[config.mk]
export PLATFORM = ihp-sg13g2
export DESIGN_NAME = arp_rx
export DESIGN_NICKNAME = d
export VERILOG_FILES = /design/src/rtl/arp_rx.sv
export SDC_FILE = /design/constraint.sdc
export NUM_CORES = 1
export LEC_CHECK = 0
export BUFFER_PORTS_ARGS = -buffer_cell sg13g2_buf_2
export CAP_MARGIN = 5
export CORE_ASPECT_RATIO = 1.4
export CORE_MARGIN = 20
export CORE_UTILIZATION = 57
export CTS_BUF_LIST = sg13g2_buf_2 sg13g2_buf_4 sg13g2_buf_8
export CTS_CLUSTER_DIAMETER = 200
export DETAILED_ROUTE_END_ITERATION = 10
export PLACE_DENSITY = 0.84
export SYNTH_ARGS = -nofsm -noshare
export SYNTH_HDL_FRONTEND = slang
export SYNTH_SLANG_ARGS = --single-unit
[constraint.sdc]
create_clock -name i_clk -period 2.1 [get_ports i_clk]
set_input_delay 0.105 -clock i_clk [delete_from_list [all_inputs] [get_ports i_clk]]
set_output_delay 0.105 -clock i_clk [all_outputs]
set_load 0.02 [all_outputs]
[src/rtl/arp_rx.sv]
// arp_rx: receive-side ARP parser. Captures the fixed-position ARP fields
// from 64-bit payload beats, validates the frame against the local IP/MAC,
// and pulses a target-valid (and, for requests, a reply) strobe.
module arp_rx #(
  parameter logic [31:0] P_SRC_IP_ADDR  = {8'd192, 8'd168, 8'd100, 8'd99},
  parameter logic [47:0] P_SRC_MAC_ADDR = 48'h01_02_03_04_05_06
) (
  input  logic        i_clk,
  input  logic        i_rst,
  input  logic [31:0] i_dymanic_src_ip,
  input  logic        i_src_ip_valid,
  input  logic [47:0] i_dymanic_src_mac,
  input  logic        i_src_mac_valid,
  input  logic [63:0] s_axis_arp_data,
  input  logic [79:0] s_axis_arp_user,
  input  logic [7:0]  s_axis_arp_keep,
  input  logic        s_axis_arp_last,
  input  logic        s_axis_arp_valid,
  output logic [47:0] o_recv_target_mac,
  output logic [31:0] o_recv_target_ip,
  output logic        o_recv_target_valid,
  output logic        o_arp_reply,
  output logic [15:0] o_recv_op,
  output logic [15:0] o_drop_cnt
);

  typedef enum logic [1:0] {
    S_IDLE = 2'd0,
    S_RECV = 2'd1,
    S_EVAL = 2'd2
  } state_t;

  state_t state, state_nxt;

  logic [31:0] local_ip;
  logic [47:0] local_mac;
  logic [2:0]  beat_cnt;
  logic [15:0] eth_type, htype, ptype, op;
  logic [7:0]  hlen, plen;
  logic [47:0] sha;
  logic [31:0] spa, tpa;

  logic first_beat, next_beat, eval, frame_ok;

  // keep and the length/source-MAC sideband carry nothing the parser needs
  logic unused_inputs;
  assign unused_inputs = ^{s_axis_arp_keep, s_axis_arp_user[79:16]};

  // All acceptance rules applied to the fields captured for the current frame
  assign frame_ok = (beat_cnt >= 3'd4) &&
                    (eth_type == 16'h0806) &&
                    (htype == 16'h0001) && (ptype == 16'h0800) &&
                    (hlen == 8'd6) && (plen == 8'd4) &&
                    ((op == 16'd1) || (op == 16'd2)) &&
                    (tpa == local_ip) &&
                    (sha != local_mac);

  // State register
  always_ff @(posedge i_clk) begin
    if (!i_rst) state <= S_IDLE;
    else        state <= state_nxt;
  end

  // Next-state: a beat seen in IDLE or EVAL always starts a new frame
  always_comb begin
    state_nxt = state;
    case (state)
      S_IDLE: begin
        if (s_axis_arp_valid) state_nxt = s_axis_arp_last ? S_EVAL : S_RECV;
      end
      S_RECV: begin
        if (s_axis_arp_valid && s_axis_arp_last) state_nxt = S_EVAL;
      end
      S_EVAL: begin
        if (s_axis_arp_valid) state_nxt = s_axis_arp_last ? S_EVAL : S_RECV;
        else                  state_nxt = S_IDLE;
      end
      default: state_nxt = S_IDLE;
    endcase
  end

  // Per-state control decode for the capture and evaluation datapath
  always_comb begin
    first_beat = 1'b0;
    next_beat  = 1'b0;
    eval       = 1'b0;
    case (state)
      S_IDLE: first_beat = s_axis_arp_valid;
      S_RECV: next_beat  = s_axis_arp_valid;
      S_EVAL: begin
        eval       = 1'b1;
        first_beat = s_axis_arp_valid;
      end
      default: ;
    endcase
  end

  // Local address registers; a same-cycle evaluation still sees the old value
  always_ff @(posedge i_clk) begin
    if (!i_rst) begin
      local_ip  <= P_SRC_IP_ADDR;
      local_mac <= P_SRC_MAC_ADDR;
    end else begin
      if (i_src_ip_valid)  local_ip  <= i_dymanic_src_ip;
      if (i_src_mac_valid) local_mac <= i_dymanic_src_mac;
    end
  end

  // Beat counter (saturating at 7) and fixed-position field capture
  always_ff @(posedge i_clk) begin
    if (!i_rst) begin
      beat_cnt <= 3'd0;
      eth_type <= 16'd0;
      htype    <= 16'd0;
      ptype    <= 16'd0;
      hlen     <= 8'd0;
      plen     <= 8'd0;
      op       <= 16'd0;
      sha      <= 48'd0;
      spa      <= 32'd0;
      tpa      <= 32'd0;
    end else if (first_beat) begin
      beat_cnt <= 3'd1;
      {htype, ptype, hlen, plen, op} <= s_axis_arp_data;
      eth_type <= s_axis_arp_user[15:0];
    end else if (next_beat) begin
      if (beat_cnt != 3'd7) beat_cnt <= beat_cnt + 3'd1;
      case (beat_cnt)
        3'd1:    {sha, spa[31:16]} <= s_axis_arp_data;
        3'd2:    spa[15:0] <= s_axis_arp_data[63:48];
        3'd3:    tpa <= s_axis_arp_data[63:32];
        default: ;
      endcase
    end else if (eval) begin
      beat_cnt <= 3'd0;
    end
  end

  // Result outputs: strobes for one cycle after EVAL, data held until next accept
  always_ff @(posedge i_clk) begin
    if (!i_rst) begin
      o_recv_target_mac   <= 48'd0;
      o_recv_target_ip    <= 32'd0;
      o_recv_target_valid <= 1'b0;
      o_arp_reply         <= 1'b0;
      o_recv_op           <= 16'd0;
      o_drop_cnt          <= 16'd0;
    end else begin
      o_recv_target_valid <= eval && frame_ok;
      o_arp_reply         <= eval && frame_ok && (op == 16'd1);
      if (eval) begin
        if (frame_ok) begin
          o_recv_target_mac <= sha;
          o_recv_target_ip  <= spa;
          o_recv_op         <= op;
        end else begin
          o_drop_cnt <= o_drop_cnt + 16'd1;
        end
      end
    end
  end

endmodule
==> flow_summary_export.csv, run 1 <==
group,metric,value,unit
outcome,status,"finished clean",
power_and_ir_drop,switchingPower,2.48,mW
synth,synth_top_area_share,58.6,%
worst_setup_path,worstPathRequired,2.27,ns
clocking,cts.sinks,391,
synth,synth-seq-area-share,58.6,%
detailed_routing,dr_wl_metal3,30.2,mm
worst_setup_path,crit_type,"reg -> reg",
sta,fmax,505,MHz
power_and_ir_drop,switching_share,16.0,%
floorplanning,io_pins,352,
sta,worst_slew_pin_slew,0.447,ns
place,placed_area,0.0384,mm^2
synth,avgSynthCellArea,18.4,um^2
detailed_routing,firstDrtPassIters,4,
power_and_ir_drop,leakagePower,1190,nW
sta,maxSlewHeadroom,82.2,%
floorplanning,coreArea,0.0565,mm^2
clocking,htreeDepth,3,
final_layout,antenna_cells,0,
synth,syn-cell-area,0.0327,mm^2
final_layout,syn_to_final_growth,29.0,%
detailed_routing,metal2Wirelength,42.3,mm
place,io_buffers,279,
final_layout,drive_gt1_share,14.2,%
sta,clock_skew,0.0107,ns
worst_setup_path,crit_path_end_kind,"register",
clocking,cts_tree,"built",
global_route,grt_pass1_vias,15695,
global_route,antenna_found_initial,0,
synth,yosys_most_used_dff,"dfrbpq_1",
power_and_ir_drop,p_seq_share,66.8,%
floorplanning,taps,0,
detailed_routing,dr_wl_metal4,6.61,mm
final_layout,postLayoutCellArea,0.0422,mm^2
sta,finalCriticalPeriod,1.98,ns
synth,synth-seq-cells,391,
power_and_ir_drop,p_int,13.1,mW
place,pre_cts_ws,-0.0246,ns
sta,setup_viol,0,
global_route,grt_max_degree,9,
detailed_routing,wl_per_cell,29.1,um
global_route,grt_first_pass_wirelength,118,mm
sta,layout_setup_ws,0.118,ns
place,place_congestion,0.540,
power_and_ir_drop,pwr-share-clk,26.8,%
clocking,cts_buffers,58,
final_layout,seqCellArea,0.0192,mm^2
detailed_routing,viasPerCell,5.74,
synth,synth_top_cell_by_area,"dfrbpq_1",
worst_setup_path,start_kind,"register",
floorplanning,dieArea,0.0784,mm^2
sta,period_share,94.4,%
sta,maxSlewViolCount,0,
worst_setup_path,arrival,2.15,ns
floorplanning,fp.dieH,323,um
global_route,grt_use_total,13.1,%
detailed_routing,num_vias,15618,
global_route,grt_overflow,0,
power_and_ir_drop,combPwrFrac,6.5,%
synth,yosysUniqueCellTypes,33,
sta,drv_fanout,0,
floorplanning,die_w,242,um
hold_path,min_path_type,"in -> reg",
detailed_routing,highest_layer,"Metal5",
worst_setup_path,r2r_cells,12,
floorplanning,initial_core_util,57.8,%
sta,final_hold_viol_count,0,
clocking,cts_root_buf,"buf_8",
synth,yosys_warnings,1,
power_and_ir_drop,power_density,369,mW/mm^2
final_layout,utilization,74.6,%
worst_setup_path,cp_max_fo,8,
place,dp_hpwl,57.8,mm
synth,synthCells,1780,
floorplanning,row_count,74,
clocking,clk_latency,0.31,ns
hold_path,hold-path-cell-count,3,
synth,synthTopCellsByArea,"dfrbpq_1, a21oi_1, nand2b_1, nand2_1, mux2_1",
detailed_routing,drtAntennaViolNets,0,
final_layout,nets,2954,
detailed_routing,drt_iter0_drc,1146,
detailed_routing,drc_errors,0,
final_layout,nFillCells,2301,
final_layout,multi_input_area,0.0123,mm^2
flow_run,drv_cap,0,
clocking,cts.clk_slew.worst_paths,0.04,ns
detailed_routing,routed_wl,79.1,mm
power_and_ir_drop,ir_drop,9.53,mV
clocking,cts_max_path_buffers,3,
layout by cell type (no fill, tap or decap), drive strengths merged, types with 4 or more instances in the layout:
cell / synthesis / routed
nand2b: 251 / 251
and2: 103 / 103
o21ai: 51 / 51
nand2: 283 / 283
dfrbpq: 391 / 391
mux2: 81 / 81
and4: 4 / 4
buf: 124 / 550
a21oi: 269 / 269
nor2: 17 / 17
nand3: 29 / 29
inv: 10 / 11
or3: 15 / 15
xor2: 53 / 53
dlygate4sd3: 0 / 127
nor3: 6 / 6
tiehi: 1 / 391
xnor2: 23 / 23
nand4: 22 / 22
nor4: 33 / 33
layout make-up:
class / instances / area share (%)
tie: 391 / 6.73
clock inverter: 1 / 0.0129
sequential: 391 / 45.4
inverter: 10 / 0.129
multi-input combinational: 1252 / 29.1
timing repair buffer: 612 / 15.0
clock buffer: 65 / 3.64
critical path, cell delays in order, from the launching register on:
cell	delay, ns
dfrbpq_1	0.20
nor4_2	0.17
nand4_1	0.18
buf_2	0.16
nor4_2	0.10
nand4_1	0.18
buf_2	0.14
nor4_2	0.18
buf_8	0.17
buf_8	0.09
buf_2	0.10
nand2_1	0.08
a21oi_1	0.11
cells in the mapped netlist, types with 2 or more instances:
library cell   number
a21o_1              2
a21oi_1           266
a21oi_2             3
a22oi_1             2
and2_1            103
and3_1              2
and4_1              4
buf_1             101
buf_2               3
buf_8              19
dfrbpq_1          391
dlygate4sd2_1       2
inv_1              10
mux2_1             80
nand2_1           283
nand2b_1          251
nand3_1            29
nand4_1            22
nor2_1             17
nor2b_1             3
nor3_1              5
nor4_1             31
nor4_2              2
o21ai_1            51
or3_1              15
or4_1               2
xnor2_1            23
xor2_1             53
power groups by stage:
stage | Sequential [mW] | Combinational [mW] | Clock (mW)
6_report | 10.4 | 1.01 | 4.16
5_1_grt | 10.4 | 1.09 | 4.44
4_1_cts | 10.4 | 0.959 | 4.13
3_5_place_dp | 10.5 | 0.805 | 0
3_3_place_gp | 10.5 | 0.784 | 0
2_1_floorplan | 10.4 | 0.510 | 0
registers in the layout, indices dropped and copies added, names as in the netlist, 2 cells and up:
register / cells
local_mac: 48
o_recv_target_mac: 48
sha: 48
local_ip: 32
o_recv_target_ip: 32
spa: 32
tpa: 32
eth_type: 16
htype: 16
o_drop_cnt: 16
o_recv_op: 16
op: 16
ptype: 16
hlen: 8
plen: 8
beat_cnt: 3
state: 2
worst paths after layout:
path / startpoint / to / slack, ns
max: op[6]$_SDFFE_PN0P_ / o_recv_target_mac[18]$_SDFFE_PN0P_ / 0.12
min: s_axis_arp_last / state[1]$_SDFFE_PN0P_ / 0.01
max reg2reg: op[6]$_SDFFE_PN0P_ / o_recv_target_mac[18]$_SDFFE_PN0P_ / 0.12
min reg2reg: o_recv_op[9]$_SDFFE_PN0P_ / o_recv_op[9]$_SDFFE_PN0P_ / 0.27
metal layers:
metal	global-route usage, %	up-vias
Metal1	-	7750
Metal2	35.2	7190
Metal3	17.5	675
Metal4	2.03	3
Metal5	0	-
kinds of logic after synthesis:
logic type / count (synthesis) / synth area share, %
compound gates: 325 / 9.12
xor+xnor: 76 / 3.37
buf+inv: 136 / 4.00
simple gates: 770 / 20.4
mux: 81 / 4.50
other cells: 1 / 0.0222
flops: 391 / 58.6
per-stage QoR:
| stage | TNS, ns | instances | hold WS, ns | power (mW) |
|---|---|---|---|---|
| final | 0 | 2722 | 0.0125 | 15.5 |
| after detailed placement | -0.0619 | 2527 | 0.264 | 11.3 |
| after global placement | 0 | 2526 | 0.263 | 11.2 |
| after global routing | -0.00517 | 2722 | 0.00149 | 15.9 |
| after CTS | 0 | 2719 | 0.00280 | 15.5 |
| after floorplan | 0 | 2170 | 0.205 | 10.9 |
timing repair:
item | 4_1_cts | 5_1_grt
hold buffers | 126 | 1
setup endpoints to repair | 24 | 91
setup buffers | 0 | 2
pin swaps | 2 | 4
gates resized for setup | 2 | 11
endpoints found under the hold margin | 133 | 1
Power figures use the tool's default switching activity.
==> inputs of run 2 (changes only) <==
ABC_AREA = 1   (was default)
CORE_MARGIN = 22   (was 20)
==> flow_summary_export.csv, run 2 <==
group,metric,value,unit
sta,tns,0,ns
synth,yosys_most_used_dff,"dfrbpq_1",
sta,rsz0062_at_grt,"true",
place,io_buffers,279,
global_route,grt_pass1_vias,15537,
worst_setup_path,crit_type,"reg -> reg",
power_and_ir_drop,power_density,378,mW/mm^2
outcome,status,"finished clean",
detailed_routing,wl_per_cell,27.8,um
place,pre_cts_ws,-0.00983,ns
clocking,clk_latency,0.31,ns
hold_path,min_path_type,"in -> reg",
final_layout,drive_gt1_share,13.3,%
synth,yosys_warnings,1,
final_layout,final_cell_mix,"dfrbpq_1, tiehi, inv_1, buf_2",
sta,drv_fanout,0,
clocking,cts_buffers,58,
detailed_routing,drtAntennaViolNets,0,
synth,yosysMostFrequentCell,"dfrbpq_1",
clocking,cts_max_path_buffers,3,
clocking,cts_root_buf,"buf_8",
clocking,cts_tree,"built",
detailed_routing,viasPerCell,5.72,
floorplanning,die_w,243,um
synth,synthCells,1911,
floorplanning,io_pins,352,
power_and_ir_drop,ir_drop,6.22,mV
sta,period_share,95.4,%
sta,maxSlewHeadroom,84.8,%
floorplanning,fp.dieH,323,um
detailed_routing,drt_iter0_drc,1179,
clocking,htreeDepth,3,
sta,layout_setup_ws,0.0961,ns
final_layout,syn_to_final_growth,29.8,%
detailed_routing,dr_wl_metal3,30.2,mm
sta,whs,0.0215,ns
synth,synthTopCellsByArea,"dfrbpq_1, a21oi_1, o21ai_1, inv_1, nor2_1",
final_layout,top_regs,"local_mac (48), o_recv_target_mac (48), sha (48)",
detailed_routing,drc_errors,0,
detailed_routing,num_vias,16211,
global_route,antenna_found_initial,0,
worst_setup_path,start_kind,"register",
global_route,grt_max_degree,9,
synth,synth_top_cell_by_area,"dfrbpq_1",
place,dp_hpwl,58.3,mm
synth,synth_top_area_share,60.4,%
floorplanning,row_count,73,
flow_run,drv_cap,0,
sta,finalCriticalPeriod,2.00,ns
final_layout,nFillCells,2267,
worst_setup_path,cp_max_fo,4,
clocking,cts.sinks,391,
synth,synth_commonest_cells,"dfrbpq_1, inv_1, a21oi_1, o21ai_1, nor2_1",
sta,setup_viol,0,
global_route,grt_use_total,12.8,%
worst_setup_path,crit_path_end_kind,"register",
synth,synth-seq-cells,391,
floorplanning,dieArea,0.0786,mm^2
floorplanning,coreArea,0.0550,mm^2
sta,worst_slew_pin_slew,0.382,ns
sta,maxSlewViolCount,0,
worst_setup_path,arrival,2.18,ns
synth,syn-cell-area,0.0317,mm^2
worst_setup_path,rrSetupSlack,0.1,ns
detailed_routing,dr_wl_metal4,6.14,mm
final_layout,nets,3067,
sta,fmax,499,MHz
synth,synth-seq-area-share,60.4,%
global_route,grt_overflow,0,
final_layout,antenna_cells,0,
clocking,cts.clk_slew.worst_paths,0.03,ns
worst_setup_path,worstPathRequired,2.27,ns
sta,clock_skew,0.0114,ns
detailed_routing,routed_wl,78.8,mm
synth,avgSynthCellArea,16.6,um^2
floorplanning,taps,0,
global_route,grt_first_pass_wirelength,115,mm
synth,yosysUniqueCellTypes,29,
power_and_ir_drop,leakagePower,1140,nW
floorplanning,initial_core_util,57.7,%
sta,final_hold_viol_count,0,
detailed_routing,firstDrtPassIters,5,
place,place_congestion,0.566,
detailed_routing,metal2Wirelength,42.4,mm
-- run 2: cell types whose count changed in the layout (fill, tap and decap cells not counted), moves of 103 or more --
| cell | previous run | this run |
|---|---|---|
| nand2b_1 | 251 | 1 |
| o21ai_1 | 51 | 284 |
| nand2_1 | 283 | 69 |
| and2_1 | 103 | 0 |
| nor2_1 | 17 | 217 |
| inv_1 | 11 | 292 |
-- run 2: path summary, 6_finish.rpt --
kind	startpoint	end	cells past startpoint
worst max register to register	o_drop_cnt[0]$_SDFFE_PN0P_	o_drop_cnt[14]$_SDFFE_PN0P_	9
worst min-delay path	s_axis_arp_data[43]	ptype[11]$_SDFFE_PN0P_	3
worst min register to register	o_recv_op[4]$_SDFFE_PN0P_	o_recv_op[4]$_SDFFE_PN0P_	1
worst max-delay path	o_drop_cnt[0]$_SDFFE_PN0P_	o_drop_cnt[14]$_SDFFE_PN0P_	9
-- run 2: critical path, stage by stage (launching register included) --
cell	delay, ns
dfrbpq_1	0.22
nand2_2	0.08
nor2b_2	0.11
nand3_1	0.26
nor3_2	0.23
nand4_1	0.39
nor3_2	0.21
xor2_1	0.16
nand2_1	0.11
a21oi_2	0.11
-- run 2: cell type report --
type	count	area [um^2]	area share [%]
multi-input combinational	1101	10000	24.4
sequential	391	19200	46.6
tie	391	2840	6.90
timing repair buffer	594	5970	14.5
inverter	292	1590	3.88
clock buffer	65	1530	3.73
clock inverter	1	5.44	0.0132
-- run 2: cells by family after synthesis --
kind of cell	share of synthesized area (%)
other	0.0229
and+or+nand+nor	12.0
DFF	60.4
xor gates and xnor gates	2.56
buffers and inverters	8.04
AOI/OAI and AO/OA	17.0
-- run 2: through the flow --
| stage | std cells | util, % | total power, mW | instance area (um^2) |
|---|---|---|---|---|
| 4_1_cts | 2827 | 74.5 | 15.5 | 40900 |
| 3_5_place_dp | 2650 | 68.4 | 11.3 | 37600 |
| 2_1_floorplan | 2301 | - | 11.0 | 34500 |
| 5_1_grt | 2835 | 74.8 | 15.9 | 41100 |
| 3_3_place_gp | 2650 | 68.4 | 11.3 | 37600 |
| 6_report | 2835 | 74.8 | 15.5 | 41100 |
-- run 2: report_power, final --
part	internal, mW	switching (mW)
combinational	0.388	0.587
clock	2.28	1.86
sequential	10.3	0.103
-- run 2: repair_timing --
action,CTS,global route
hold endpoints to repair,116,9
gates cloned,0,0
resized for setup,1,8
endpoints found under the setup margin,8,39
setup buffers,0,0
hold buffers,111,8
pin swaps,0,1
-- run 2: metal layers --
metal | track usage (%) | part of all wire (%) | up-vias
Metal5 | 0 | 0.048 | -
Metal2 | 34.7 | 54 | 7425
Metal1 | - | - | 8050
Metal3 | 17.2 | 38 | 732
Metal4 | 1.46 | 7.8 | 4
==> inputs of run 3 (changes only) <==
==> constraint.sdc (replaced) <==
create_clock -name i_clk -period 2.1 [get_ports i_clk]
set_input_delay 0.42 -clock i_clk [delete_from_list [all_inputs] [get_ports i_clk]]
set_output_delay 0.42 -clock i_clk [all_outputs]
set_load 0.02 [all_outputs]
==> flow_summary_export.csv, run 3 (same netlist as run 2, synthesis figures left out) <==
group,metric,value,unit
worst_setup_path,critical-path-max-stage-delay,0.19,ns
sta,clock_skew,0.0111,ns
floorplanning,fp.dieH,323,um
worst_setup_path,crit_type,"reg -> reg",
worst_setup_path,crit_path_end_kind,"register",
sta,final_hold_viol_count,0,
worst_setup_path,arrival,2.07,ns
clocking,htreeDepth,3,
worst_setup_path,cp_cell_sequence,"inv_1, nor2_1, nor4_1, nand3_1, nor2_1, nand3_1, nor2_2, nand3_1, buf_1, inv_4, buf_2, buf_2, nor2_1, nor3_1",
sta,maxSlewViolCount,0,
final_layout,utilization,71.5,%
clocking,cts_root_buf,"buf_8",
sta,finalCriticalPeriod,1.91,ns
detailed_routing,firstDrtPassIters,5,
sta,worst_slew_pin_slew,0.302,ns
sta,setup_viol,0,
worst_setup_path,regToRegStartpoint,"local_ip[10]$_SDFFE_PN1P_",
final_layout,syn_to_final_growth,24.0,%
detailed_routing,wl_per_cell,26.6,um
worst_setup_path,worstPathRequired,2.26,ns
place,place_congestion,0.569,
final_layout,nFillCells,2488,
floorplanning,die_w,243,um
final_layout,final_cell_mix,"dfrbpq_1, tiehi, buf_2, inv_1",
floorplanning,taps,0,
place,dp_hpwl,58.9,mm
detailed_routing,viasPerCell,5.61,
power_and_ir_drop,total_power,15.4,mW
sta,maxSlewHeadroom,88.0,%
power_and_ir_drop,leakagePower,1200,nW
clocking,clk_latency,0.31,ns
clocking,hold_buffers,0,
final_layout,antenna_cells,0,
outcome,status,"finished clean",
worst_setup_path,slowest_stage,"nand3_1",
power_and_ir_drop,power_density,391,mW/mm^2
worst_setup_path,cp_max_fo,8,
final_layout,top_regs,"local_mac (48), o_recv_target_mac (48), sha (48)",
place,io_buffers,279,
detailed_routing,drtAntennaViolNets,0,
power_and_ir_drop,ir_drop,7.10,mV
global_route,grt_max_degree,9,
sta,fmax,523,MHz
worst_setup_path,rrSetupSlack,0.19,ns
flow_run,drv_cap,0,
floorplanning,row_count,73,
worst_setup_path,start_kind,"register",
global_route,grt_overflow,0,
final_layout,nets,2953,
detailed_routing,routed_wl,72.4,mm
clocking,cts_tree,"built",
global_route,grt_pass1_vias,14931,
clocking,cts_max_path_buffers,3,
final_layout,seqCellArea,0.0192,mm^2
detailed_routing,drc_errors,0,
floorplanning,io_pins,352,
clocking,cts.sinks,391,
global_route,antenna_found_initial,0,
global_route,grt_first_pass_wirelength,107,mm
sta,period_share,91.0,%
final_layout,multi_input_area,0.0100,mm^2
sta,rsz0062_at_grt,"false",
global_route,grt_use_total,11.9,%
worst_setup_path,crit_path_end,"o_recv_target_ip[19]$_SDFFE_PN0P_",
sta,tns,0,ns
worst_setup_path,r2r_cells,14,
floorplanning,coreArea,0.0550,mm^2
hold_path,min_path_type,"in -> reg",
clocking,cts_buffers,58,
detailed_routing,num_vias,15261,
floorplanning,initial_core_util,57.7,%
clocking,cts.clk_slew.worst_paths,0.03,ns
final_layout,drive_gt1_share,14.4,%
worst_setup_path,r2r_end,"o_recv_target_ip[19]$_SDFFE_PN0P_",
worst_setup_path,crit_start,"local_ip[10]$_SDFFE_PN1P_",
floorplanning,dieArea,0.0786,mm^2
detailed_routing,drt_iter0_drc,1012,
sta,drv_fanout,0,
## run 3: metrics by stage
step                      hold slack (ns)  instances  worst slack, ns  cell area (um^2)
after global routing                0.234       2721           0.0126             39300
final                               0.277       2721            0.189             39300
after global placement              0.274       2652            0.131             37700
after CTS                           0.245       2718           0.0405             39200
after detailed placement            0.276       2652           0.0570             37700
after floorplan                     0.267       2301            0.662             34500
## run 3: cell type report
class,instances,share of cell area [%]
Inverter,292,4.06
Sequential cell,391,48.8
Clock buffer,65,3.90
Clock inverter,1,0.0139
Tie cell,391,7.22
Timing Repair Buffer,480,10.5
Multi-Input combinational cell,1101,25.5
## run 3: worst min-delay path by stage
stage | from | to | slack, ns | cells past startpoint
2_1_floorplan | spa[0]$_SDFFE_PN0P_ | spa[0]$_SDFFE_PN0P_ | 0.27 | 2
3_3_place_gp | o_recv_op[7]$_SDFFE_PN0P_ | o_recv_op[7]$_SDFFE_PN0P_ | 0.27 | 1
3_5_place_dp | o_recv_op[3]$_SDFFE_PN0P_ | o_recv_op[3]$_SDFFE_PN0P_ | 0.28 | 1
4_1_cts | s_axis_arp_user[0] | eth_type[0]$_SDFFE_PN0P_ | 0.25 | 3
5_1_grt | s_axis_arp_user[14] | eth_type[14]$_SDFFE_PN0P_ | 0.23 | 3
6_report | s_axis_arp_user[3] | eth_type[3]$_SDFFE_PN0P_ | 0.28 | 3
## run 3: power breakdown
group          internal (mW)  switching, mW  total, mW
clock                   2.28           1.83       4.11
combinational          0.275          0.540      0.815
sequential              10.3          0.102       10.4
## run 3: worst max-delay path, delay by kind of cell, from the launching register on
family | cells | cell delay [ns]
simple gates | 9 | 1.04
flops | 1 | 0.18
buf+inv | 5 | 0.53
## run 3: per-layer routing
layer / wire length [um] / global-route usage (%)
Metal5: 7 / 0
Metal4: 4510 / 0.865
Metal3: 28800 / 16.7
Metal2: 39100 / 31.8
## run 3: repair_timing
action / 4_1_cts / 5_1_grt
resized for setup: 0 / 5
endpoints found under the hold margin: 0 / 0
setup buffers: 0 / 3
setup endpoints to repair: 0 / 58
